--- config.mk ---
export PLATFORM = ihp-sg13g2
export DESIGN_NAME = connector_chan_agg
export DESIGN_NICKNAME = d
export VERILOG_FILES = /design/src/rtl/connector_pkg.sv /design/src/rtl/connector_chan_fifo.sv /design/src/rtl/connector_chan_agg.sv
export SDC_FILE = /design/constraint.sdc
export NUM_CORES = 1
export LEC_CHECK = 0
export BUFFER_PORTS_ARGS = -buffer_cell sg13g2_buf_2
export CORE_MARGIN = 24
export CORE_UTILIZATION = 53
export DETAILED_ROUTE_END_ITERATION = 12
export GPL_TIMING_DRIVEN = 0
export PLACE_DENSITY = 0.79
export SETUP_SLACK_MARGIN = 0.05
export SLEW_MARGIN = 20
export SYNTH_ARGS = -nofsm -noshare
export SYNTH_HDL_FRONTEND = slang
export SYNTH_HIERARCHICAL = 1
export SYNTH_SLANG_ARGS = --single-unit
--- constraint.sdc ---
create_clock -name clk -period 2 [get_ports clk]
set_input_delay 0.4 -clock clk [delete_from_list [all_inputs] [get_ports clk]]
set_output_delay 0.4 -clock clk [all_outputs]
set_load 0.01 [all_outputs]
--- src/rtl/connector_pkg.sv ---
// Shared defaults and width helpers for the channel aggregator.
package connector_pkg;

  localparam int NCH_DEF   = 3;
  localparam int DW_DEF    = 8;
  localparam int DEPTH_DEF = 4;

  function automatic int clog2_min1(input int v);
    return (v <= 2) ? 1 : $clog2(v);
  endfunction

endpackage

--- src/rtl/connector_chan_fifo.sv ---
// Per-channel synchronous FIFO; a push while full is taken when a pop
// happens in the same cycle.
module connector_chan_fifo #(
  parameter int DW    = 8,
  parameter int DEPTH = 4
) (
  input  logic                   clk,
  input  logic                   reset,
  input  logic                   push_i,
  input  logic                   pop_i,
  input  logic [DW-1:0]          data_i,
  output logic [DW-1:0]          data_o,
  output logic                   full_o,
  output logic                   empty_o,
  output logic [$clog2(DEPTH):0] level_o
);

  localparam int AW = $clog2(DEPTH);

  logic [DW-1:0] mem_q [DEPTH];
  logic [AW:0]   wptr_q, wptr_d;
  logic [AW:0]   rptr_q, rptr_d;
  logic          do_push, do_pop;

  assign empty_o = (wptr_q == rptr_q);
  assign full_o  = ((wptr_q ^ rptr_q) == {1'b1, {AW{1'b0}}});
  assign level_o = wptr_q - rptr_q;
  assign data_o  = mem_q[rptr_q[AW-1:0]];

  assign do_pop  = pop_i & ~empty_o;
  assign do_push = push_i & (~full_o | do_pop);

  assign wptr_d = do_push ? wptr_q + 1'b1 : wptr_q;
  assign rptr_d = do_pop  ? rptr_q + 1'b1 : rptr_q;

  always_ff @(posedge clk or posedge reset) begin
    if (reset) begin
      wptr_q <= '0;
      rptr_q <= '0;
    end else begin
      wptr_q <= wptr_d;
      rptr_q <= rptr_d;
    end
  end

  // Storage carries no reset; pointers alone define validity.
  always_ff @(posedge clk) begin
    if (do_push) mem_q[wptr_q[AW-1:0]] <= data_i;
  end

endmodule

--- src/rtl/connector_chan_agg.sv ---
// Merges NCH write-enable channels through per-channel FIFOs onto one
// tagged valid/ready stream with round-robin arbitration.
module connector_chan_agg
  import connector_pkg::*;
#(
  parameter int NCH   = NCH_DEF,
  parameter int DW    = DW_DEF,
  parameter int DEPTH = DEPTH_DEF
) (
  input  logic                             clk,
  input  logic                             reset,
  input  logic                             freeze,
  input  logic [NCH-1:0]                   wen,
  input  logic [NCH*DW-1:0]                data,
  input  logic                             ovf_clr,
  output logic                             o_valid,
  input  logic                             o_ready,
  output logic [DW-1:0]                    o_data,
  output logic [clog2_min1(NCH)-1:0]       o_chan,
  output logic [NCH-1:0]                   ovf,
  output logic [NCH*($clog2(DEPTH)+1)-1:0] level
);

  localparam int CW = clog2_min1(NCH);
  localparam int LW = $clog2(DEPTH) + 1;

  logic [NCH-1:0] empty, full, pop, push;
  logic [DW-1:0]  head [NCH];
  logic [LW-1:0]  lvl  [NCH];

  logic [CW-1:0]  rr_q, rr_d, gnt;
  logic [CW:0]    idx;
  logic           found, load_en, can_pop;

  logic           valid_q, valid_d;
  logic [DW-1:0]  data_q, data_d;
  logic [CW-1:0]  chan_q, chan_d;
  logic [NCH-1:0] ovf_q, ovf_d;

  assign push = wen & {NCH{~freeze}};

  for (genvar i = 0; i < NCH; i++) begin : g_ch
    connector_chan_fifo #(.DW(DW), .DEPTH(DEPTH)) u_fifo (
      .clk    (clk),
      .reset  (reset),
      .push_i (push[i]),
      .pop_i  (pop[i]),
      .data_i (data[i*DW +: DW]),
      .data_o (head[i]),
      .full_o (full[i]),
      .empty_o(empty[i]),
      .level_o(lvl[i])
    );
    assign pop[i] = can_pop & (gnt == CW'(i));
    assign level[i*LW +: LW] = lvl[i];
  end

  // First non-empty channel at or after the rr pointer.
  always_comb begin
    gnt   = rr_q;
    found = 1'b0;
    idx   = '0;
    for (int k = 0; k < NCH; k++) begin
      idx = {1'b0, rr_q} + (CW+1)'(k);
      if (idx >= (CW+1)'(NCH)) idx = idx - (CW+1)'(NCH);
      if (!found && !empty[idx[CW-1:0]]) begin
        found = 1'b1;
        gnt   = idx[CW-1:0];
      end
    end
  end

  assign load_en = ~valid_q | o_ready;
  assign can_pop = load_en & ~freeze & found;

  always_comb begin
    rr_d    = rr_q;
    valid_d = valid_q;
    data_d  = data_q;
    chan_d  = chan_q;
    if (can_pop) begin
      rr_d    = (gnt == CW'(NCH-1)) ? '0 : gnt + CW'(1);
      valid_d = 1'b1;
      data_d  = head[gnt];
      chan_d  = gnt;
    end else if (load_en) begin
      valid_d = 1'b0;
    end
  end

  // A drop in the same cycle as a clear keeps the flag set.
  assign ovf_d = (ovf_clr ? '0 : ovf_q) | (push & full & ~pop);

  always_ff @(posedge clk or posedge reset) begin
    if (reset) begin
      rr_q    <= '0;
      valid_q <= 1'b0;
      data_q  <= '0;
      chan_q  <= '0;
      ovf_q   <= '0;
    end else begin
      rr_q    <= rr_d;
      valid_q <= valid_d;
      data_q  <= data_d;
      chan_q  <= chan_d;
      ovf_q   <= ovf_d;
    end
  end

  assign o_valid = valid_q;
  assign o_data  = data_q;
  assign o_chan  = chan_q;
  assign ovf     = ovf_q;

endmodule

# After elaboration in Yosys (flattened, before gate mapping)
# Memories as Yosys holds them, arrays and structs flattened.
# Index checks and enable logic that the tools add are counted.
[classes]
addsub = 15
magnitude_cmp = 7
eq_ne = 8
n_mux = 28
n_bitwise = 32
reduce_logical = 7
[op_table]
columns = ["cell", "count"]
rows = [
  ["$add A3 B1 Y3 const B", 6],
  ["$bmux W8 S2", 1],
  ["$mux W8", 2],
  ["$mux W1", 14],
  ["$mux W2", 7],
  ["$and A1 B1 Y1", 11],
  ["$and A3 B3 Y3", 3],
  ["$eq A3 B3 Y1", 3],
  ["$eq A3 B3 Y1 const B", 3],
  ["$lt A2 B3 Y1 const B", 3],
  ["$sub A3 B3 Y3", 3],
  ["$xor A3 B3 Y3", 3],
  ["$not A1 Y1", 8],
  ["$bmux W1 S2", 3],
  ["$ge A3 B2 Y1 const B", 2],
  ["$sub A2 B2 Y2 const B", 3],
  ["$or A1 B1 Y1", 4],
  ["$add A2 B1 Y3 const B", 1],
  ["$add A2 B2 Y3 const B", 1],
  ["$ge A3 B3 Y1 const B", 1],
  ["$logic_not A1 Y1", 3],
  ["$mux W3", 1],
  ["$not A2 Y3", 1],
  ["$not A3 Y3", 1],
  ["8 further kinds", 9],
]
[totals]
ff_bits = 34
mem_bits_rw = 96
inputBits = 32
out_inout_bits = 23
elab_cells = 111
memories = 3
[memory_table]
columns = ["name", "depth", "word_bits", "read_ports", "rd_clocked_by_memory_dff", "wr", "line", "source"]
rows = [
  ["g_ch[0].u_fifo.mem_q", 4, 8, 1, 0, 1, "connector_chan_fifo.sv:20", "logic [DW-1:0] mem_q [DEPTH];"],
  ["g_ch[1].u_fifo.mem_q", 4, 8, 1, 0, 1, "connector_chan_fifo.sv:20", ""],
  ["g_ch[2].u_fifo.mem_q", 4, 8, 1, 0, 1, "connector_chan_fifo.sv:20", ""],
]

# Longest topological paths before layout
# Gate-level depths: netlist of the first run.
[logic_depth]
depth_word = 18
depth_mapped = 14
ltp_nobuf = 10

# By module
# The synthesis of the first run kept the hierarchy.
[modules_own_cells]
columns = ["module", "instances", "cells_per_inst", "area_each_um2", "seq_area_each_um2"]
rows = [
  ["connector_chan_fifo", 3, 117, 3222.4, 1861.6],
  ["connector_chan_agg", 1, 128, 1825.0, 783.8],
]

# Least setup slack after synthesis of the first run
# Ideal clock, no wire load.
[synth_path]
path_type = "register to register"
start = "register g_ch[0].u_fifo.wptr_q[0]"
end = "memory g_ch[2].u_fifo.mem_q[0][0]"
setup_ns = 0.122
t_arrival_ns = 1.974
required_ns = 1.878
path_slack_ns = -0.096
stages_incl_launch_ff = 13
path_buffers = 2
path_cell_list = "dfrbpq_1 -> xor2_1 -> nand3b_1 -> inv_1 -> buf_8 -> and2_1 -> a21o_1 -> nand2b_1 -> buf_2 -> nor2_1 -> nor4_2 -> nor4_2 -> mux2_1"
[synth_via]
elab_chain_len = 16
elab_cells_between_ends = 26
cone_classes = "eq/ne (2); mux (14); bitwise (5); reduce/logical (5)"
[synth_rtl]
columns = ["item", "line", "source"]
rows = [
  ["start, declared", "connector_chan_fifo.sv:21", "logic [AW:0] wptr_q, wptr_d;"],
  ["start signal, assigned", "connector_chan_fifo.sv:41", "wptr_q <= wptr_d;"],
  ["$eq A3 B3 Y1 (*)", "connector_chan_fifo.sv:25", "assign empty_o = (wptr_q == rptr_q);"],
  ["named net empty[0]", "connector_chan_agg.sv:27", "logic [NCH-1:0] empty, full, pop, push;"],
  ["$bmux W1 S2", "connector_chan_agg.sv:66", "if (!found && !empty[idx[CW-1:0]]) begin"],
  ["$mux W1 (implied by the code)", "connector_chan_agg.sv:66", ""],
  ["$logic_not A1 Y1", "connector_chan_agg.sv:66", ""],
  ["$logic_and A1 B1 Y1", "connector_chan_agg.sv:66", ""],
  ["$mux W1", "connector_chan_agg.sv:66", ""],
  ["$logic_not A1 Y1", "connector_chan_agg.sv:66", ""],
  ["[... 2 more ...]", "-", ""],
  ["$eq A2 B2 Y1 or $and A1 B1 Y1 (tied branches)", "connector_chan_agg.sv:54, connector_chan_agg.sv:74", ""],
  ["$and A1 B1 Y1 (*)", "connector_chan_agg.sv:54", "assign pop[i] = can_pop & (gnt == CW'(i));"],
  ["named net pop[2]", "connector_chan_agg.sv:27", ""],
  ["$and A1 B1 Y1 (*)", "connector_chan_fifo.sv:30", "assign do_pop = pop_i & ~empty_o;"],
  ["$or A1 B1 Y1 (*)", "connector_chan_fifo.sv:31", "assign do_push = push_i & (~full_o | do_pop);"],
  ["$and A1 B1 Y1 (*)", "connector_chan_fifo.sv:31", ""],
  ["$mux W1 (*)", "connector_chan_fifo.sv:48", "if (do_push) mem_q[wptr_q[AW-1:0]] <= data_i;"],
  ["$mux W1 (implied by the code) (*)", "connector_chan_fifo.sv:48", ""],
  ["end, declared", "connector_chan_fifo.sv:20", ""],
]
# The timed path passes the listed nets; every way through them passes the cells marked *. The select of a mux whose other input is x is not followed.

# Worst setup path after layout of the first run
[layout_path]
start = "register g_ch[0].u_fifo.wptr_q[0]"
end = "memory g_ch[1].u_fifo.mem_q[0][5]"
[layout_via]
elab_chain_len = 16
elab_cells_between_ends = 26
cone_classes = "eq/ne (2); mux (14); bitwise (5); reduce/logical (5)"
[layout_rtl]
columns = ["item", "line"]
rows = [
  ["$eq A3 B3 Y1 (*)", "connector_chan_fifo.sv:25"],
  ["named net empty[0]", "connector_chan_agg.sv:27"],
  ["$bmux W1 S2", "connector_chan_agg.sv:66"],
  ["$mux W1 (implied by the code)", "connector_chan_agg.sv:66"],
  ["$logic_not A1 Y1", "connector_chan_agg.sv:66"],
  ["$logic_and A1 B1 Y1", "connector_chan_agg.sv:66"],
  ["$mux W1", "connector_chan_agg.sv:66"],
  ["$logic_not A1 Y1", "connector_chan_agg.sv:66"],
  ["[... 2 more ...]", "-"],
  ["$eq A2 B1 Y1 or $and A1 B1 Y1 (tied branches)", "connector_chan_agg.sv:54, connector_chan_agg.sv:74"],
  ["$and A1 B1 Y1 (*)", "connector_chan_agg.sv:54"],
  ["named net pop[1]", "connector_chan_agg.sv:27"],
  ["$and A1 B1 Y1 (*)", "connector_chan_fifo.sv:30"],
  ["$or A1 B1 Y1 (*)", "connector_chan_fifo.sv:31"],
  ["$and A1 B1 Y1 (*)", "connector_chan_fifo.sv:31"],
  ["$mux W1 (*)", "connector_chan_fifo.sv:48"],
  ["$mux W1 (implied by the code) (*)", "connector_chan_fifo.sv:48"],
  ["end, declared", "connector_chan_fifo.sv:20"],
]
# Marked as above.

==> run_summary.xml, run 1 <==
<?xml version="1.0" encoding="UTF-8"?>
<metrics>
  <group name="outcome">
    <metric name="status" unit="">complete, but fails checks</metric>
    <metric name="violations" unit="">max-fanout violations, negative setup slack</metric>
  </group>
  <group name="sta">
    <metric name="hold_slack" unit="ns">0.250</metric>
    <metric name="period_share" unit="">1.04</metric>
    <metric name="worstMarginPinSlew" unit="ns">0.429</metric>
    <metric name="timing.final.ws_setup" unit="ns">-0.0849</metric>
    <metric name="number_of_endpoints_with_negative_hold_slack_in_the_final_report" unit="">0</metric>
    <metric name="setup_violations" unit="">30</metric>
    <metric name="max_slew_margin" unit="">0.829</metric>
    <metric name="pins_over_their_fanout_limit" unit="">1</metric>
    <metric name="finalWorstPathRequiredPeriod" unit="ns">2.08</metric>
    <metric name="timing_max_transition_violations_final" unit="">0</metric>
    <metric name="clock.fmax" unit="MHz">480</metric>
    <metric name="setup_tns" unit="ns">-1.18</metric>
    <metric name="rsz0062_at_grt" unit="">yes</metric>
    <metric name="clock_skew" unit="ns">0.0104</metric>
  </group>
  <group name="clock_tree">
    <metric name="clk_root_buffer_cell" unit="">buf_8</metric>
    <metric name="hold_buffers" unit="">0</metric>
    <metric name="cts.sinks" unit="">130</metric>
    <metric name="worstSkewPairLatency" unit="ns">0.37</metric>
    <metric name="cts_tree" unit="">done</metric>
    <metric name="clk_transition_reported_paths" unit="ns">0.02</metric>
    <metric name="numCtsBuffers" unit="">49</metric>
    <metric name="cts_htree_levels" unit="">5</metric>
    <metric name="clock_path_buffers" unit="">3</metric>
  </group>
  <group name="global_route">
    <metric name="grt.total_usage" unit="">0.0791</metric>
    <metric name="grt_pass1_wl" unit="mm">34.9</metric>
    <metric name="total_overflow_reported_by_the_global_router" unit="">0</metric>
    <metric name="grt_max_degree" unit="">17</metric>
    <metric name="grt_pass1_vias" unit="">4948</metric>
    <metric name="grt_antenna_before_repair" unit="">0</metric>
  </group>
  <group name="synth">
    <metric name="yosysTopAreaCell" unit="">dfrbpq_1</metric>
    <metric name="synth_largest_type_area_fraction" unit="">0.554</metric>
    <metric name="syn_inst" unit="">479</metric>
    <metric name="post_synth_main_area_contributors" unit="">dfrbpq_1, mux2_1, mux4_1</metric>
    <metric name="syn_area_per_cell" unit="µm²">24.0</metric>
    <metric name="number_of_distinct_library_cell_variants_in_the_gate_level_netlist_after_synthesis" unit="">32</metric>
    <metric name="count_of_warnings_emitted_by_yosys" unit="">6</metric>
    <metric name="synth_area" unit="µm²">11500</metric>
    <metric name="synth-seq-cells" unit="">130</metric>
    <metric name="sequential_cell_area_fraction_in_the_yosys_report" unit="">0.554</metric>
  </group>
  <group name="route">
    <metric name="routed_via_density" unit="">6.00</metric>
    <metric name="metal2_length" unit="mm">12.6</metric>
    <metric name="vias" unit="">4649</metric>
    <metric name="totalWireLength" unit="mm">22.6</metric>
    <metric name="wl_metal3" unit="mm">9.27</metric>
    <metric name="routed-wl-metal4" unit="µm">729</metric>
    <metric name="initialDrtViolationCount" unit="">342</metric>
    <metric name="first_pass_iters" unit="">5</metric>
    <metric name="routed_wirelength_normalized_by_instance_count" unit="µm">29.2</metric>
    <metric name="drt_drc" unit="">0</metric>
    <metric name="antenna_left" unit="">0</metric>
  </group>
  <group name="setup_path">
    <metric name="crit_path_top_delay_cell" unit="">dfrbpq_2</metric>
    <metric name="worst_path_most_repeated_cell" unit="">buf_8</metric>
    <metric name="crit_path_max_incr_delay" unit="ns">0.19</metric>
    <metric name="cp_data_required_time" unit="ns">2.24</metric>
    <metric name="cells_along_the_critical_path" unit="">xor2_1, nand3b_1, inv_1, buf_8, buf_16, and2_1, a21o_1, buf_1, nand2b_2, buf_8, buf_16, nor2_2, nor4_2, buf_1, buf_2, nor4_2, buf_8, mux2_1</metric>
    <metric name="wp_data_arrival" unit="ns">2.33</metric>
    <metric name="path_max_fanout" unit="">8</metric>
    <metric name="critical_path_end_type" unit="">flip-flop</metric>
    <metric name="worst_r2r_path_depth" unit="">18</metric>
    <metric name="worst_setup_start_kind" unit="">flip-flop</metric>
    <metric name="timing_worst_setup_path_type" unit="">reg2reg</metric>
  </group>
  <group name="final_layout">
    <metric name="antenna_cells" unit="">0</metric>
    <metric name="layout_commonest_cell" unit="">dfrbpq_1</metric>
    <metric name="area.growth.synth_to_final" unit="%">33.2</metric>
    <metric name="layout.cells.most_common_list" unit="">dfrbpq_1, mux2_1, tiehi</metric>
    <metric name="ratio_of_cells_with_drive_above_1_in_the_final_layout" unit="">0.222</metric>
    <metric name="fill_cells" unit="">792</metric>
    <metric name="finish.net_count" unit="">805</metric>
  </group>
  <group name="power">
    <metric name="peakVddDrop" unit="V">0.0255</metric>
    <metric name="power.leakage" unit="nW">513</metric>
    <metric name="power.density_cell_area" unit="nW/µm²">889</metric>
  </group>
  <group name="floorplan">
    <metric name="design.portCount" unit="">55</metric>
    <metric name="initial_utilization" unit="">0.545</metric>
    <metric name="placement_rows" unit="">38</metric>
    <metric name="design.die.area" unit="µm²">38100</metric>
    <metric name="design.core.area" unit="µm²">21100</metric>
    <metric name="dieHeight" unit="µm">195</metric>
    <metric name="die_width" unit="µm">195</metric>
    <metric name="floorplan.tapcells" unit="">0</metric>
  </group>
  <group name="min_path">
    <metric name="worst_hold_path_type" unit="">in2reg</metric>
    <metric name="hold_depth" unit="">2</metric>
  </group>
  <group name="place">
    <metric name="port_buffers" unit="">54</metric>
    <metric name="dp.final_hpwl" unit="mm">14.9</metric>
    <metric name="place_congestion" unit="">0.524</metric>
  </group>
  <group name="job">
    <metric name="timing.max_cap.violations" unit="">0</metric>
  </group>
</metrics>
## cell type report
class | count | area (µm²) | share of cell area
sequential | 130 | 6390 | 0.417
multi-input combinational | 302 | 4710 | 0.308
timing repair buffer | 152 | 1590 | 0.104
clock buffer | 51 | 1520 | 0.0992
tie | 96 | 697 | 0.0455
buffer | 16 | 250 | 0.0164
inverter | 26 | 149 | 0.00972
clock inverter | 2 | 10.9 | 0.000711
## routing by layer
layer | global-route usage | up-vias | share of wire
Metal4 | 0 | 6 | 0.032
Metal2 | 0.208 | 2171 | 0.56
Metal1 | - | 2347 | -
Metal5 | 0 | - | 0.0013
Metal3 | 0.119 | 125 | 0.41
## synthesized netlist by cell type
master / n
dfrbpq_1: 130
mux2_1: 96
inv_1: 26
mux4_1: 24
xnor2_1: 24
a21oi_1: 18
nand2_1: 18
nand2b_1: 13
nor2_1: 13
o21ai_1: 12
xor2_1: 12
a22oi_1: 8
buf_1: 8
and3_1: 7
nor2b_1: 7
and2_1: 6
nand3_1: 6
nor3_1: 6
nor3_2: 6
nor4_2: 6
a21o_1: 5
a221oi_1: 4
nand3b_1: 4
buf_16: 3
buf_2: 3
buf_4: 3
nand4_1: 3
tiehi: 3
or2_1: 2
buf_8: 1
nor2b_2: 1
or2_2: 1
## flip-flops by register name, indices dropped and copies added (netlist names)
name	flops
g_ch.u_fifo/mem_q	96
g_ch.u_fifo/rptr_q	9
g_ch.u_fifo/wptr_q	9
o_data	8
ovf	3
o_chan	2
rr_q	2
o_valid	1
## per-stage QoR
step / setup slack (ns) / utilization / instance area [µm²] / cells / total power [W]
2_1_floorplan: -0.0170 / - / 12200 / 572 / 0.00855
3_3_place_gp: -0.428 / 0.601 / 12700 / 626 / 0.00948
3_5_place_dp: -0.690 / 0.608 / 12800 / 644 / 0.00969
4_1_cts: 0.0160 / 0.712 / 15000 / 753 / 0.0134
5_1_grt: -0.197 / 0.726 / 15300 / 775 / 0.0142
6_report: -0.0849 / 0.726 / 15300 / 775 / 0.0136
## critical path, delay by kind of cell, from the launching register on
| family | cells | cell delay [ns] |
|---|---|---|
| buf+inv | 9 | 0.77 |
| mux | 1 | 0.16 |
| flops | 1 | 0.19 |
| compound gates | 1 | 0.14 |
| xor+xnor | 1 | 0.11 |
| simple gates | 6 | 0.58 |
## power breakdown
part | internal (W) | switching (W)
combinational | 0.00246 | 0.00199
clock | 0.00238 | 0.000955
sequential | 0.00531 | 0.000527
## path summary, 6_finish.rpt
path,start,to,slack (ns)
max,g_ch[0].u_fifo/wptr_q[0],g_ch[1].u_fifo/mem_q[0][5],-0.08
min reg2reg,g_ch[1].u_fifo/wptr_q[2],g_ch[1].u_fifo/wptr_q[2],0.28
max in group asynchronous,reset,o_chan[0],1.09
min,data[22],g_ch[2].u_fifo/mem_q[1][6],0.25
max reg2reg,g_ch[0].u_fifo/wptr_q[0],g_ch[1].u_fifo/mem_q[0][5],-0.08
min in group asynchronous,reset,ovf[2],0.32
## timing repair
action | in CTS | in global routing
setup endpoints to repair | 114 | 113
endpoints found under the hold margin | 0 | 0
pin swaps | 24 | 19
resized for setup | 20 | 27
setup buffers | 56 | 30
gates cloned | 0 | 0
## kinds of logic after synthesis
family | share of synthesized area
compound gates | 0.0418
xor+xnor | 0.0455
buf+inv | 0.0374
flops | 0.554
mux | 0.231
other cells | 0.00189
simple gates | 0.0881
Note: power is estimated with default switching activity, not from simulation.
==> inputs of run 2 (changes only) <==
Settings changed: ABC_AREA from default to 1, CORE_UTILIZATION 53 to 54, PLACE_DENSITY 0.79 to 0.8.
==> run 2 against run 1 <==
Against the previous run: non-clock buffer count increased by 70; flip-flop and latch count unchanged; the run still ends with max-fanout violations, negative setup slack unresolved; cell area increased by 16%.
==> run_summary.xml, run 2 <==
<?xml version="1.0" encoding="UTF-8"?>
<metrics>
  <group name="outcome">
    <metric name="status" unit="">complete, but fails checks</metric>
    <metric name="violations" unit="">max-fanout violations, negative setup slack</metric>
  </group>
  <group name="synth">
    <metric name="sequential_cell_area_fraction_in_the_yosys_report" unit="">0.491</metric>
    <metric name="syn_area_per_cell" unit="µm²">15.3</metric>
    <metric name="number_of_distinct_library_cell_variants_in_the_gate_level_netlist_after_synthesis" unit="">26</metric>
    <metric name="synth_largest_type_area_fraction" unit="">0.491</metric>
    <metric name="post_synth_main_area_contributors" unit="">dfrbpq_1, nand2_1, nand4_1</metric>
    <metric name="syn_inst" unit="">846</metric>
    <metric name="synth_flop_cell" unit="">dfrbpq_1</metric>
    <metric name="synth-seq-cells" unit="">130</metric>
    <metric name="largest_family_of_logic_cells_by_synthesized_area" unit="">simple AND/OR/NAND/NOR gates</metric>
    <metric name="count_of_warnings_emitted_by_yosys" unit="">6</metric>
    <metric name="yosysTopAreaCell" unit="">dfrbpq_1</metric>
    <metric name="synth_xor_area_frac" unit="">0.0358</metric>
    <metric name="synthMostInstantiatedCell" unit="">nand2_1</metric>
    <metric name="synth_top_cells_by_count" unit="">nand2_1, dfrbpq_1, nand4_1</metric>
    <metric name="synth_simple_gate_area_share" unit="">0.333</metric>
    <metric name="yosys-mux-area-fraction" unit="">0</metric>
    <metric name="synth_area" unit="µm²">13000</metric>
    <metric name="synth_compound_area_frac" unit="">0.0687</metric>
  </group>
  <group name="final_layout">
    <metric name="layout.cells.most_common_list" unit="">nand2_1, dfrbpq_1, buf_1</metric>
    <metric name="multi_input_comb_area" unit="µm²">6000</metric>
    <metric name="fill_cells" unit="">898</metric>
    <metric name="layout_commonest_cell" unit="">nand2_1</metric>
    <metric name="final_core_utilization" unit="">0.759</metric>
    <metric name="antenna_cells" unit="">0</metric>
    <metric name="max_ffs_per_register" unit="">96</metric>
    <metric name="register_area" unit="µm²">6380</metric>
    <metric name="ratio_of_cells_with_drive_above_1_in_the_final_layout" unit="">0.275</metric>
    <metric name="finish.net_count" unit="">1204</metric>
    <metric name="area.growth.synth_to_final" unit="%">36.6</metric>
  </group>
  <group name="setup_path">
    <metric name="regToRegEndpoint" unit="">g_ch[2].u_fifo/mem_q[1][2]</metric>
    <metric name="crit_path_max_incr_delay" unit="ns">0.20</metric>
    <metric name="ff_to_ff_setup_slack" unit="ns">-0.23</metric>
    <metric name="timing_worst_setup_path_type" unit="">reg2reg</metric>
    <metric name="path_max_fanout" unit="">8</metric>
    <metric name="cp_data_required_time" unit="ns">2.24</metric>
    <metric name="worst_path_most_repeated_cell" unit="">buf_8</metric>
    <metric name="critical_path_end_type" unit="">flip-flop</metric>
    <metric name="rr_startpoint" unit="">rr_q[0]</metric>
    <metric name="crit_path_end" unit="">g_ch[2].u_fifo/mem_q[1][2]</metric>
    <metric name="worst_r2r_path_depth" unit="">22</metric>
    <metric name="worst_setup_start_kind" unit="">flip-flop</metric>
    <metric name="cells_along_the_critical_path" unit="">buf_8, buf_1, inv_1, nand2_1, nor2_1, nor2_1, nand2_2, buf_2, nand2_2, buf_1, nand2_1, nand3_1, nand2_2, nor2_2, inv_1, nand3_1, buf_8, buf_16, buf_8, buf_8, nand4_1, nand2_1</metric>
    <metric name="crit_start" unit="">rr_q[0]</metric>
    <metric name="wp_data_arrival" unit="ns">2.47</metric>
    <metric name="crit_path_top_delay_cell" unit="">dfrbpq_1</metric>
  </group>
  <group name="route">
    <metric name="wl_metal3" unit="mm">13.3</metric>
    <metric name="first_pass_iters" unit="">5</metric>
    <metric name="antenna_left" unit="">0</metric>
    <metric name="routed-wl-metal4" unit="mm">2.35</metric>
    <metric name="routed_via_density" unit="">6.22</metric>
    <metric name="drt_drc" unit="">0</metric>
    <metric name="routed_wirelength_normalized_by_instance_count" unit="µm">27.2</metric>
    <metric name="metal2_length" unit="mm">16.1</metric>
    <metric name="vias" unit="">7293</metric>
    <metric name="initialDrtViolationCount" unit="">585</metric>
    <metric name="totalWireLength" unit="mm">31.9</metric>
  </group>
  <group name="power">
    <metric name="power.leakage" unit="nW">522</metric>
    <metric name="p_sw" unit="W">0.00488</metric>
    <metric name="sequentialPowerShare" unit="">0.370</metric>
    <metric name="total_power" unit="W">0.0154</metric>
    <metric name="power.density_cell_area" unit="nW/µm²">871</metric>
    <metric name="p_int" unit="W">0.0106</metric>
    <metric name="peakVddDrop" unit="V">0.0167</metric>
    <metric name="p_sw_frac" unit="">0.316</metric>
    <metric name="share_comb_of_total_power" unit="">0.413</metric>
    <metric name="power.share.clock" unit="">0.217</metric>
  </group>
  <group name="place">
    <metric name="post-place-ws" unit="ns">-0.837</metric>
    <metric name="dp.final_hpwl" unit="mm">20.5</metric>
    <metric name="place_congestion" unit="">0.512</metric>
    <metric name="port_buffers" unit="">54</metric>
  </group>
  <group name="sta">
    <metric name="worstMarginPinSlew" unit="ns">0.434</metric>
    <metric name="number_of_endpoints_with_negative_hold_slack_in_the_final_report" unit="">0</metric>
    <metric name="period_share" unit="">1.11</metric>
    <metric name="clock.fmax" unit="MHz">449</metric>
    <metric name="finalWorstPathRequiredPeriod" unit="ns">2.23</metric>
    <metric name="rsz0062_at_grt" unit="">yes</metric>
    <metric name="max_slew_margin" unit="">0.827</metric>
    <metric name="timing.final.ws_setup" unit="ns">-0.227</metric>
    <metric name="pins_over_their_fanout_limit" unit="">1</metric>
    <metric name="clock_skew" unit="ns">0.00977</metric>
    <metric name="setup_tns" unit="ns">-13.54</metric>
    <metric name="timing_max_transition_violations_final" unit="">0</metric>
    <metric name="setup_violations" unit="">114</metric>
  </group>
  <group name="global_route">
    <metric name="grt_pass1_wl" unit="mm">47.8</metric>
    <metric name="grt.total_usage" unit="">0.0990</metric>
    <metric name="grt_antenna_before_repair" unit="">0</metric>
    <metric name="grt_max_degree" unit="">17</metric>
    <metric name="total_overflow_reported_by_the_global_router" unit="">0</metric>
    <metric name="grt_pass1_vias" unit="">7007</metric>
  </group>
  <group name="clock_tree">
    <metric name="hold_buffers" unit="">0</metric>
    <metric name="worstSkewPairLatency" unit="ns">0.37</metric>
    <metric name="cts.sinks" unit="">130</metric>
    <metric name="clock_path_buffers" unit="">3</metric>
    <metric name="cts_tree" unit="">done</metric>
    <metric name="cts_htree_levels" unit="">5</metric>
    <metric name="clk_transition_reported_paths" unit="ns">0.03</metric>
    <metric name="numCtsBuffers" unit="">49</metric>
    <metric name="clk_root_buffer_cell" unit="">buf_8</metric>
  </group>
  <group name="floorplan">
    <metric name="design.core.area" unit="µm²">23400</metric>
    <metric name="dieHeight" unit="µm">203</metric>
    <metric name="initial_utilization" unit="">0.555</metric>
    <metric name="design.portCount" unit="">55</metric>
    <metric name="die_width" unit="µm">203</metric>
    <metric name="floorplan.tapcells" unit="">0</metric>
    <metric name="design.die.area" unit="µm²">41200</metric>
    <metric name="placement_rows" unit="">40</metric>
  </group>
  <group name="job">
    <metric name="timing.max_cap.violations" unit="">0</metric>
  </group>
  <group name="min_path">
    <metric name="worst_hold_path_type" unit="">in2reg</metric>
  </group>
</metrics>
## run 2: changes by cell type after synthesis, moves of 11 or more
cell,before,now
nor2b_1,7,21
o21ai_1,12,59
mux2_1,96,0
a22oi_1,8,24
nand3_1,6,45
buf_1,8,25
nand2_1,18,204
mux4_1,24,0
buf_4,3,17
nand2_2,0,52
a21oi_1,18,5
nor2_1,13,63
nand4_1,3,96
xnor2_1,24,13
## run 2: area by class of cell
type	instances	area share
Inverter	35	0.0122
Buffer	56	0.0545
Clock inverter	2	0.000614
Sequential cell	130	0.360
Timing Repair Buffer	182	0.111
Multi-Input combinational cell	622	0.338
Tie cell	96	0.0393
Clock buffer	49	0.0848
## run 2: metrics by stage
step	hold slack [ns]	std cells	instance area (µm²)
3_5_place_dp	0.279	1045	14500
3_3_place_gp	0.274	993	14100
2_1_floorplan	0.264	939	13700
6_report	0.186	1172	17700
4_1_cts	0.169	1150	17300
5_1_grt	0.163	1172	17700
## run 2: power groups by stage
stage                     combinational, W  clock [W]  sequential (W)
after detailed placement           0.00444          0         0.00567
after global routing               0.00687    0.00348         0.00579
after CTS                          0.00574    0.00334         0.00569
after floorplan                    0.00304          0         0.00556
final                              0.00638    0.00334         0.00572
after global placement             0.00414          0         0.00563
## run 2: worst min-delay path by stage
stage                                   from                        to  slack (ns)  cells after the start
floorplan           g_ch[0].u_fifo/rptr_q[2]  g_ch[0].u_fifo/rptr_q[2]        0.26                      1
global placement    g_ch[1].u_fifo/rptr_q[2]  g_ch[1].u_fifo/rptr_q[2]        0.27                      1
detailed placement  g_ch[2].u_fifo/rptr_q[2]  g_ch[2].u_fifo/rptr_q[2]        0.28                      1
CTS                                  ovf_clr                    ovf[1]        0.17                      2
global route                         ovf_clr                    ovf[1]        0.16                      2
finish                               ovf_clr                    ovf[1]        0.19                      2
## run 2: logic make-up after synthesis
logic type	count (synthesis)
simple gates	498
flops	130
compound gates	92
buf+inv	91
xor+xnor	32
other cells	3
## run 2: critical path, delay by kind of cell (launching register included)
| kind | cells | cell delay, ns |
|---|---|---|
| flip-flops | 1 | 0.20 |
| AND/OR/NAND/NOR | 12 | 0.95 |
| buffers and inverters | 10 | 0.92 |
## run 2: per-layer routing
| layer | track usage | vias up | part of all wire |
|---|---|---|---|
| Metal1 | - | 3521 | - |
| Metal2 | 0.255 | 3358 | 0.51 |
| Metal3 | 0.149 | 408 | 0.42 |
| Metal4 | 0.00445 | 6 | 0.074 |
| Metal5 | 0 | - | 0.00085 |
## run 2: what timing repair did
| action | CTS | global route |
|---|---|---|
| gates resized for setup | 138 | 53 |
| pin swaps | 72 | 29 |
| setup buffers | 61 | 32 |
| endpoints found under the hold margin | 0 | 0 |
| setup endpoints to repair | 127 | 131 |
